===== src/rtl/y2r_pkg.sv =====
// Shared constants, FSM state type and config helper for the y2r colour-space converter.
// Vectors are packed MSB-first: c00 / o0 / y / r occupy the top slice of their bus.
package y2r_pkg;

    localparam int PARA_DW = 12;
    localparam int PIX_DW  = 8;
    localparam int ACC_W   = 24;
    localparam int OFS_W   = PARA_DW + 8;
    localparam int PROD_W  = PIX_DW + PARA_DW + 1;

    localparam logic [4:0] SHIFT_MIN = 5'd8;
    localparam logic [4:0] SHIFT_MAX = 5'd17;

    typedef enum logic {
        RUN  = 1'b0,
        PEND = 1'b1
    } cfg_state_e;

    function automatic logic [4:0] clamp_shift(input logic [4:0] raw);
        logic [4:0] res;
        if (raw < SHIFT_MIN) begin
            res = SHIFT_MIN;
        end else if (raw > SHIFT_MAX) begin
            res = SHIFT_MAX;
        end else begin
            res = raw;
        end
        return res;
    endfunction

endpackage


===== src/rtl/y2r_row_mac.sv =====
// One output row of the converter: three products, offset/round bias, arithmetic
// shift and clip to an unsigned pixel, across three stall-gated pipeline stages.
module y2r_row_mac
    import y2r_pkg::*;
(
    input  logic                 clk_in,
    input  logic                 rst_in,
    input  logic                 i_en,
    input  logic [3*PIX_DW-1:0]  i_pix,
    input  logic [3*PARA_DW-1:0] i_coef,
    input  logic [OFS_W-1:0]     i_offset,
    input  logic                 i_offset_en,
    input  logic [7:0]           i_round,
    input  logic [4:0]           i_shift,
    output logic [PIX_DW-1:0]    o_res
);

    logic signed [PROD_W-1:0] w_prod [3];
    logic signed [PROD_W-1:0] r_prod [3];
    logic signed [ACC_W-1:0]  w_acc;
    logic signed [ACC_W-1:0]  r_acc;
    logic signed [ACC_W-1:0]  w_shr;
    logic [PIX_DW-1:0]        w_clip;
    logic [PIX_DW-1:0]        r_res;

    // S1 products: pixel zero-extended, coefficient sign-extended to the product width
    always_comb begin
        for (int k = 0; k < 3; k++) begin
            w_prod[k] = $signed({{(PROD_W-PIX_DW){1'b0}}, i_pix[(2-k)*PIX_DW +: PIX_DW]})
                      * $signed({{(PROD_W-PARA_DW){i_coef[(2-k)*PARA_DW + PARA_DW - 1]}},
                                 i_coef[(2-k)*PARA_DW +: PARA_DW]});
        end
    end

    // S2 accumulation of products, optional offset, round bias and half-LSB of the shift
    always_comb begin
        w_acc = {{(ACC_W-PROD_W){r_prod[0][PROD_W-1]}}, r_prod[0]}
              + {{(ACC_W-PROD_W){r_prod[1][PROD_W-1]}}, r_prod[1]}
              + {{(ACC_W-PROD_W){r_prod[2][PROD_W-1]}}, r_prod[2]}
              + {{(ACC_W-8){1'b0}}, i_round}
              + ({{(ACC_W-1){1'b0}}, 1'b1} << (i_shift - 5'd1));
        if (i_offset_en) begin
            w_acc = w_acc + {{(ACC_W-OFS_W){i_offset[OFS_W-1]}}, i_offset};
        end else begin
            w_acc = w_acc;
        end
    end

    // S3 arithmetic shift and saturation into the unsigned pixel range
    always_comb begin
        w_shr = r_acc >>> i_shift;
        if (w_shr[ACC_W-1]) begin
            w_clip = {PIX_DW{1'b0}};
        end else if (|w_shr[ACC_W-2:PIX_DW]) begin
            w_clip = {PIX_DW{1'b1}};
        end else begin
            w_clip = w_shr[PIX_DW-1:0];
        end
    end

    // Pipeline registers, all advancing together on the shared enable
    always_ff @(posedge clk_in) begin
        if (rst_in) begin
            for (int k = 0; k < 3; k++) begin
                r_prod[k] <= '0;
            end
            r_acc <= '0;
            r_res <= '0;
        end else if (i_en) begin
            for (int k = 0; k < 3; k++) begin
                r_prod[k] <= w_prod[k];
            end
            r_acc <= w_acc;
            r_res <= w_clip;
        end
    end

    assign o_res = r_res;

endmodule


===== src/rtl/y2r_csc_pipe.sv =====
// Pipelined YUV-to-RGB converter with shadowed configuration that is swapped in
// only once every in-flight pixel has left the pipeline.
module y2r_csc_pipe
    import y2r_pkg::*;
(
    input  logic                 clk_in,
    input  logic                 rst_in,
    input  logic                 cfg_load,
    input  logic [9*PARA_DW-1:0] cfg_coef,
    input  logic [3*OFS_W-1:0]   cfg_offset,
    input  logic [4:0]           cfg_shift,
    input  logic [7:0]           cfg_round,
    input  logic                 cfg_offset_en,
    output logic                 cfg_busy,
    input  logic                 in_valid,
    output logic                 in_ready,
    input  logic [3*PIX_DW-1:0]  in_pix,
    output logic                 out_valid,
    input  logic                 out_ready,
    output logic [3*PIX_DW-1:0]  out_pix
);

    cfg_state_e           r_state;
    cfg_state_e           w_state_nxt;
    logic [9*PARA_DW-1:0] r_sh_coef;
    logic [9*PARA_DW-1:0] r_act_coef;
    logic [3*OFS_W-1:0]   r_sh_ofs;
    logic [3*OFS_W-1:0]   r_act_ofs;
    logic [4:0]           r_sh_shift;
    logic [4:0]           r_act_shift;
    logic [7:0]           r_sh_round;
    logic [7:0]           r_act_round;
    logic                 r_sh_oe;
    logic                 r_act_oe;
    logic                 r_v1;
    logic                 r_v2;
    logic                 r_v3;
    logic                 w_adv;
    logic                 w_accept;
    logic                 w_empty;
    logic                 w_swap;
    logic [3*PIX_DW-1:0]  w_res;

    assign w_adv     = !r_v3 || out_ready;
    assign in_ready  = w_adv && (r_state == RUN);
    assign w_accept  = in_valid && in_ready;
    assign w_empty   = !r_v1 && !r_v2 && !r_v3;
    // A fresh load in PEND restarts the wait so the newest shadow is the one applied
    assign w_swap    = (r_state == PEND) && w_empty && !cfg_load;
    assign cfg_busy  = (r_state == PEND);
    assign out_valid = r_v3;
    assign out_pix   = w_res;

    // Config FSM state register
    always_ff @(posedge clk_in) begin
        if (rst_in) begin
            r_state <= RUN;
        end else begin
            r_state <= w_state_nxt;
        end
    end

    // Config FSM next-state decode
    always_comb begin
        w_state_nxt = r_state;
        case (r_state)
            RUN: begin
                if (cfg_load) begin
                    w_state_nxt = PEND;
                end else begin
                    w_state_nxt = RUN;
                end
            end
            PEND: begin
                if (w_swap) begin
                    w_state_nxt = RUN;
                end else begin
                    w_state_nxt = PEND;
                end
            end
            default: w_state_nxt = RUN;
        endcase
    end

    // Shadow capture on every load and shadow-to-active copy at the swap
    always_ff @(posedge clk_in) begin
        if (rst_in) begin
            r_sh_coef   <= '0;
            r_sh_ofs    <= '0;
            r_sh_shift  <= SHIFT_MIN;
            r_sh_round  <= 8'd0;
            r_sh_oe     <= 1'b0;
            r_act_coef  <= '0;
            r_act_ofs   <= '0;
            r_act_shift <= SHIFT_MIN;
            r_act_round <= 8'd0;
            r_act_oe    <= 1'b0;
        end else begin
            if (cfg_load) begin
                r_sh_coef  <= cfg_coef;
                r_sh_ofs   <= cfg_offset;
                r_sh_shift <= clamp_shift(cfg_shift);
                r_sh_round <= cfg_round;
                r_sh_oe    <= cfg_offset_en;
            end
            if (w_swap) begin
                r_act_coef  <= r_sh_coef;
                r_act_ofs   <= r_sh_ofs;
                r_act_shift <= r_sh_shift;
                r_act_round <= r_sh_round;
                r_act_oe    <= r_sh_oe;
            end
        end
    end

    // Stage valid flags under the global stall
    always_ff @(posedge clk_in) begin
        if (rst_in) begin
            r_v1 <= 1'b0;
            r_v2 <= 1'b0;
            r_v3 <= 1'b0;
        end else if (w_adv) begin
            r_v1 <= w_accept;
            r_v2 <= r_v1;
            r_v3 <= r_v2;
        end
    end

    for (genvar j = 0; j < 3; j++) begin : g_row
        y2r_row_mac u_row (
            .clk_in      (clk_in),
            .rst_in      (rst_in),
            .i_en        (w_adv),
            .i_pix       (in_pix),
            .i_coef      (r_act_coef[(2-j)*3*PARA_DW +: 3*PARA_DW]),
            .i_offset    (r_act_ofs[(2-j)*OFS_W +: OFS_W]),
            .i_offset_en (r_act_oe),
            .i_round     (r_act_round),
            .i_shift     (r_act_shift),
            .o_res       (w_res[(2-j)*PIX_DW +: PIX_DW])
        );
    end

endmodule


===== config.mk =====
export PLATFORM = ihp-sg13g2
export DESIGN_NAME = y2r_csc_pipe
export DESIGN_NICKNAME = d
export VERILOG_FILES = /design/src/rtl/y2r_pkg.sv /design/src/rtl/y2r_row_mac.sv /design/src/rtl/y2r_csc_pipe.sv
export SDC_FILE = /design/constraint.sdc
export NUM_CORES = 2
export LEC_CHECK = 0
export BUFFER_PORTS_ARGS = -buffer_cell sg13g2_buf_4
export CAP_MARGIN = 5
export CORE_MARGIN = 17
export CORE_UTILIZATION = 65
export CTS_CLUSTER_SIZE = 5
export DETAILED_ROUTE_END_ITERATION = 8
export HOLD_SLACK_MARGIN = 0.12
export PLACE_DENSITY = 0.82
export SYNTH_ARGS = -nofsm -noshare
export SYNTH_HDL_FRONTEND = slang
export SYNTH_SLANG_ARGS = --single-unit

===== constraint.sdc =====
create_clock -name clk_in -period 13.5 [get_ports clk_in]
set_input_delay 0.675 -clock clk_in [delete_from_list [all_inputs] [get_ports clk_in]]
set_output_delay 0.675 -clock clk_in [all_outputs]
set_load 0.05 [all_outputs]

==> impl_results.md <==
* Number of setup buffers added after CTS at 0
* Highest ir drop seen on vdd at roughly 2.1 mV
* Post-place setup slack at 7830 ps
* Number of standard-cell rows in the floorplan at 127
* Crit path required time at 13780 ps
* Worst-case setup margin in the final layout at 7630 ps
* Final clock skew at between 15 and 20 ps
* Drc violations at 0
* Number of sinks handled by clock tree synthesis at 644
* Leak Pwr at 5.36 µW
* Share of synthesized area spent on multiplexers at 3.43%
* Vias in the first global route at 80.1k
* Most frequently used flop master after synthesis: dfrbpq_1
* Largest buffer count on any clock path at 4
* Tap cell instance count at 0
* Path class of the lowest-slack min-delay path: reg2reg
* Unrepaired setup endpoints after global routing: false
* Worst EP arrival at 6150 ps
* Max-cap violations at 0
* Via count normalized by instance count at between 6 and 7
* Top post-synthesis cells by area: dfrbpq_1 (21%), xnor2_1 (13%), nand2_1 (11%)
* Pins over their fanout limit at 1
* Count of vias placed by the detailed router at 88.5k
* Cell type contributing the most total cell area after synthesis: dfrbpq_1
* Proportion of netlist area held by the largest area contributor at 20.7%
* Power density over cell area at 38.0 nW/µm²
* Buffers on Ports at about 240
* Number of filler cells placed in the layout at about 12k
* Slew at the pin with the worst max-slew slack at between 1000 and 1500 ps
* Number of iterations in the first detailed-routing pass at 5
* First DRT Iteration DRCs at 7855
* Initial core utilization at between 60% and 70%
* Wire length of the first global-routing pass at between 500 and 600 mm
* Number of H-tree levels at 5
* Netlist area before placement at 152000 µm²
* Maximum achievable frequency at approximately 0.17 GHz
* Overall die width at 518 µm
* Slew Limit Fails at 0
* Remaining global-route overflow at 0
* Total routing usage reported by global routing at 16.9%
* HPWL after detailed placement at ~300 mm
* Sequential share of the synthesized area at 20.7%
* Mean Syn Cell Area at 11.7 µm²
* Worst-path maximum fanout at 8
* Area of the die at 268000 µm²
* Antenna violations before repair at 0
* Routed WL at 364 mm
* Flip-flop and latch count after synthesis at approximately 640
* Critical Path End Type: register
* Boundary pin count at 238
* Final Critical Period at 5870 ps
* Worst-case headroom to the max-slew limit at 57.1%
* Clock tree from TritonCTS: done
* Summed negative setup slack over all endpoints at 0 ps
* Number of routed nets with antenna violations at 0
* Net count, final at 13.5k
* Final worst-path cycle share at 43.5%
* Crit path kind: reg2reg
* Number of endpoints with negative hold slack in the final report at 0
* Critical Path Start Type: register
* Violated checks: fanout limit
* Run status: finished with violations
* CTS Buf Count at 178
* Latest clock arrival within the worst-skew pair at 430 ps
* Synth-to-layout area growth at 5.44%
* Die outline height at roughly 520 µm
* Clock slew at reported path FFs at 20 ps
* Clock Tree Root: buf_16
* Core utilization of the finished layout at 69.2%
* Combinational family with the most area after synthesis: simple AND/OR/NAND/NOR gates
* Antenna Cells at 0
* Hold-fix buffer count after cts at 0
* Cell variety after synth at 40
* Placeable core area at 232000 µm²
* Final estimated routing congestion in global placement at 0.594
* Post-synthesis compound-gate area fraction at between 20 and 25%
* Number of setup violations in the final report at 0
* Share of synthesized cell area in and, or, nand and nor gates at 27.0%
* Synthesized-area fraction occupied by xor and xnor cells at roughly 17%
* Syn Inst Count at 13.1k
* Number of cells upsized or downsized after cts at 0
* Fraction of layout instances using a drive strength above 1 at 3.71%
* Detail-routed net length per standard cell at 27.4 µm
* Pin count of the biggest net entering global routing at 17
* Yosys warning total at 1
==> path summary, 6_finish.rpt <==
kind,startpoint,to,slack [ps],cells past startpoint
max reg2reg,g_row[0].u_row.r_prod[0][21],g_row[0].u_row.r_acc[22],7630,25
min,r_sh_coef[14],r_act_coef[14],290,2
max,g_row[0].u_row.r_prod[0][21],g_row[0].u_row.r_acc[22],7630,25
min reg2reg,r_sh_coef[14],r_act_coef[14],290,2
==> kinds of logic after synthesis <==
| group | after synthesis |
|---|---|
| AO/OA/AOI/OAI | 3079 |
| XOR/XNOR | 1828 |
| buffers and inverters | 2243 |
| flip-flops | 644 |
| multiplexers | 271 |
| other | 1 |
| AND/OR/NAND/NOR | 4987 |
==> per-layer routing <==
metal   up-vias  GRT usage, %  routed length [µm]
Metal5        -         0.117                1550
Metal3     5383          25.8              154000
Metal4      148          2.20               40000
Metal2    39900          40.9              169000
Metal1    43100             -                   -
==> final cells by class <==
class	instances	area, µm²	area share, %
clock buffer	179	8120	5.06
inverter	572	3110	1.94
tie	644	4670	2.91
multi-input combinational	10200	103000	64.4
timing repair buffer	1096	9670	6.02
clock inverter	1	5.44	0.00339
sequential	644	31500	19.6
==> synth_stat cells, drive strengths merged (89+ instances only) <==
cell	count
a221oi	143
a22oi	471
nor2	777
a21oi	1144
nand2	2309
dfrbpq	644
nor3	228
nand2b	232
a21o	256
nand4	136
nand3	306
xor2	417
o21ai	1065
inv	572
nor4	89
and2	309
mux2	256
nor2b	149
buf	1671
xnor2	1411
or2	276
==> state kept, by name, indices dropped and copies added (netlist names), 5 cells and up <==
signal              count
g_row.u_row.o_res      24
g_row.u_row.r_acc      72
g_row.u_row.r_prod    180
r_act_coef            108
r_act_ofs              60
r_act_round             8
r_act_shift             5
r_sh_coef             108
r_sh_ofs               60
r_sh_round              8
r_sh_shift              5
==> critical path, stage by stage (launching register included) <==
cell and delay, ps:
dfrbpq_1 220, a22oi_1 300, nor4_2 150, nor4_1 860
or4_1 330, nand2_1 80, xnor2_1 250, xnor2_1 210
xor2_1 290, xnor2_1 330, and2_1 160, mux2_1 90
a22oi_1 100, nor2_1 80, a221oi_1 80, a221oi_1 430
o21ai_1 160, o21ai_1 150, a221oi_1 170, a221oi_1 240
nor4_1 110, a221oi_1 410, and4_1 270, nor2_1 60
xor2_1 110, o21ai_1 90
==> metrics by stage <==
stage / instance area, µm² / hold slack (ps) / std cells / total power, µW
5_1_grt: 161000 / 293 / 13300 / 6260
4_1_cts: 161000 / 281 / 13300 / 6090
2_1_floorplan: 157000 / 272 / 13700 / 3210
6_report: 161000 / 288 / 13300 / 6110
3_5_place_dp: 152000 / 283 / 13100 / 3390
3_3_place_gp: 152000 / 278 / 13100 / 3370
==> cell usage in the layout, fill, tap and decap left out, types with 36 or more instances in the layout <==
master	count
inv_1	573
a22oi_1	471
xor2_1	417
xnor2_1	1411
a21oi_1	1119
tiehi	644
nand3_1	306
and3_1	49
dfrbpq_1	644
nor4_1	75
or2_1	276
buf_16	179
buf_1	859
nor3_1	213
nor2_1	769
or3_1	45
a221oi_1	143
nand3b_1	36
mux2_1	256
nand2b_1	232
nor2b_1	145
and2_1	309
buf_4	237
a21o_1	254
nand4_1	136
o21ai_1	1065
nand2_1	2305
==> power by group <==
part	switching, µW	internal [µW]
Clock	778	1920
Combinational	433	245
Sequential	45.8	2670
(Power assumes the default switching activity.)
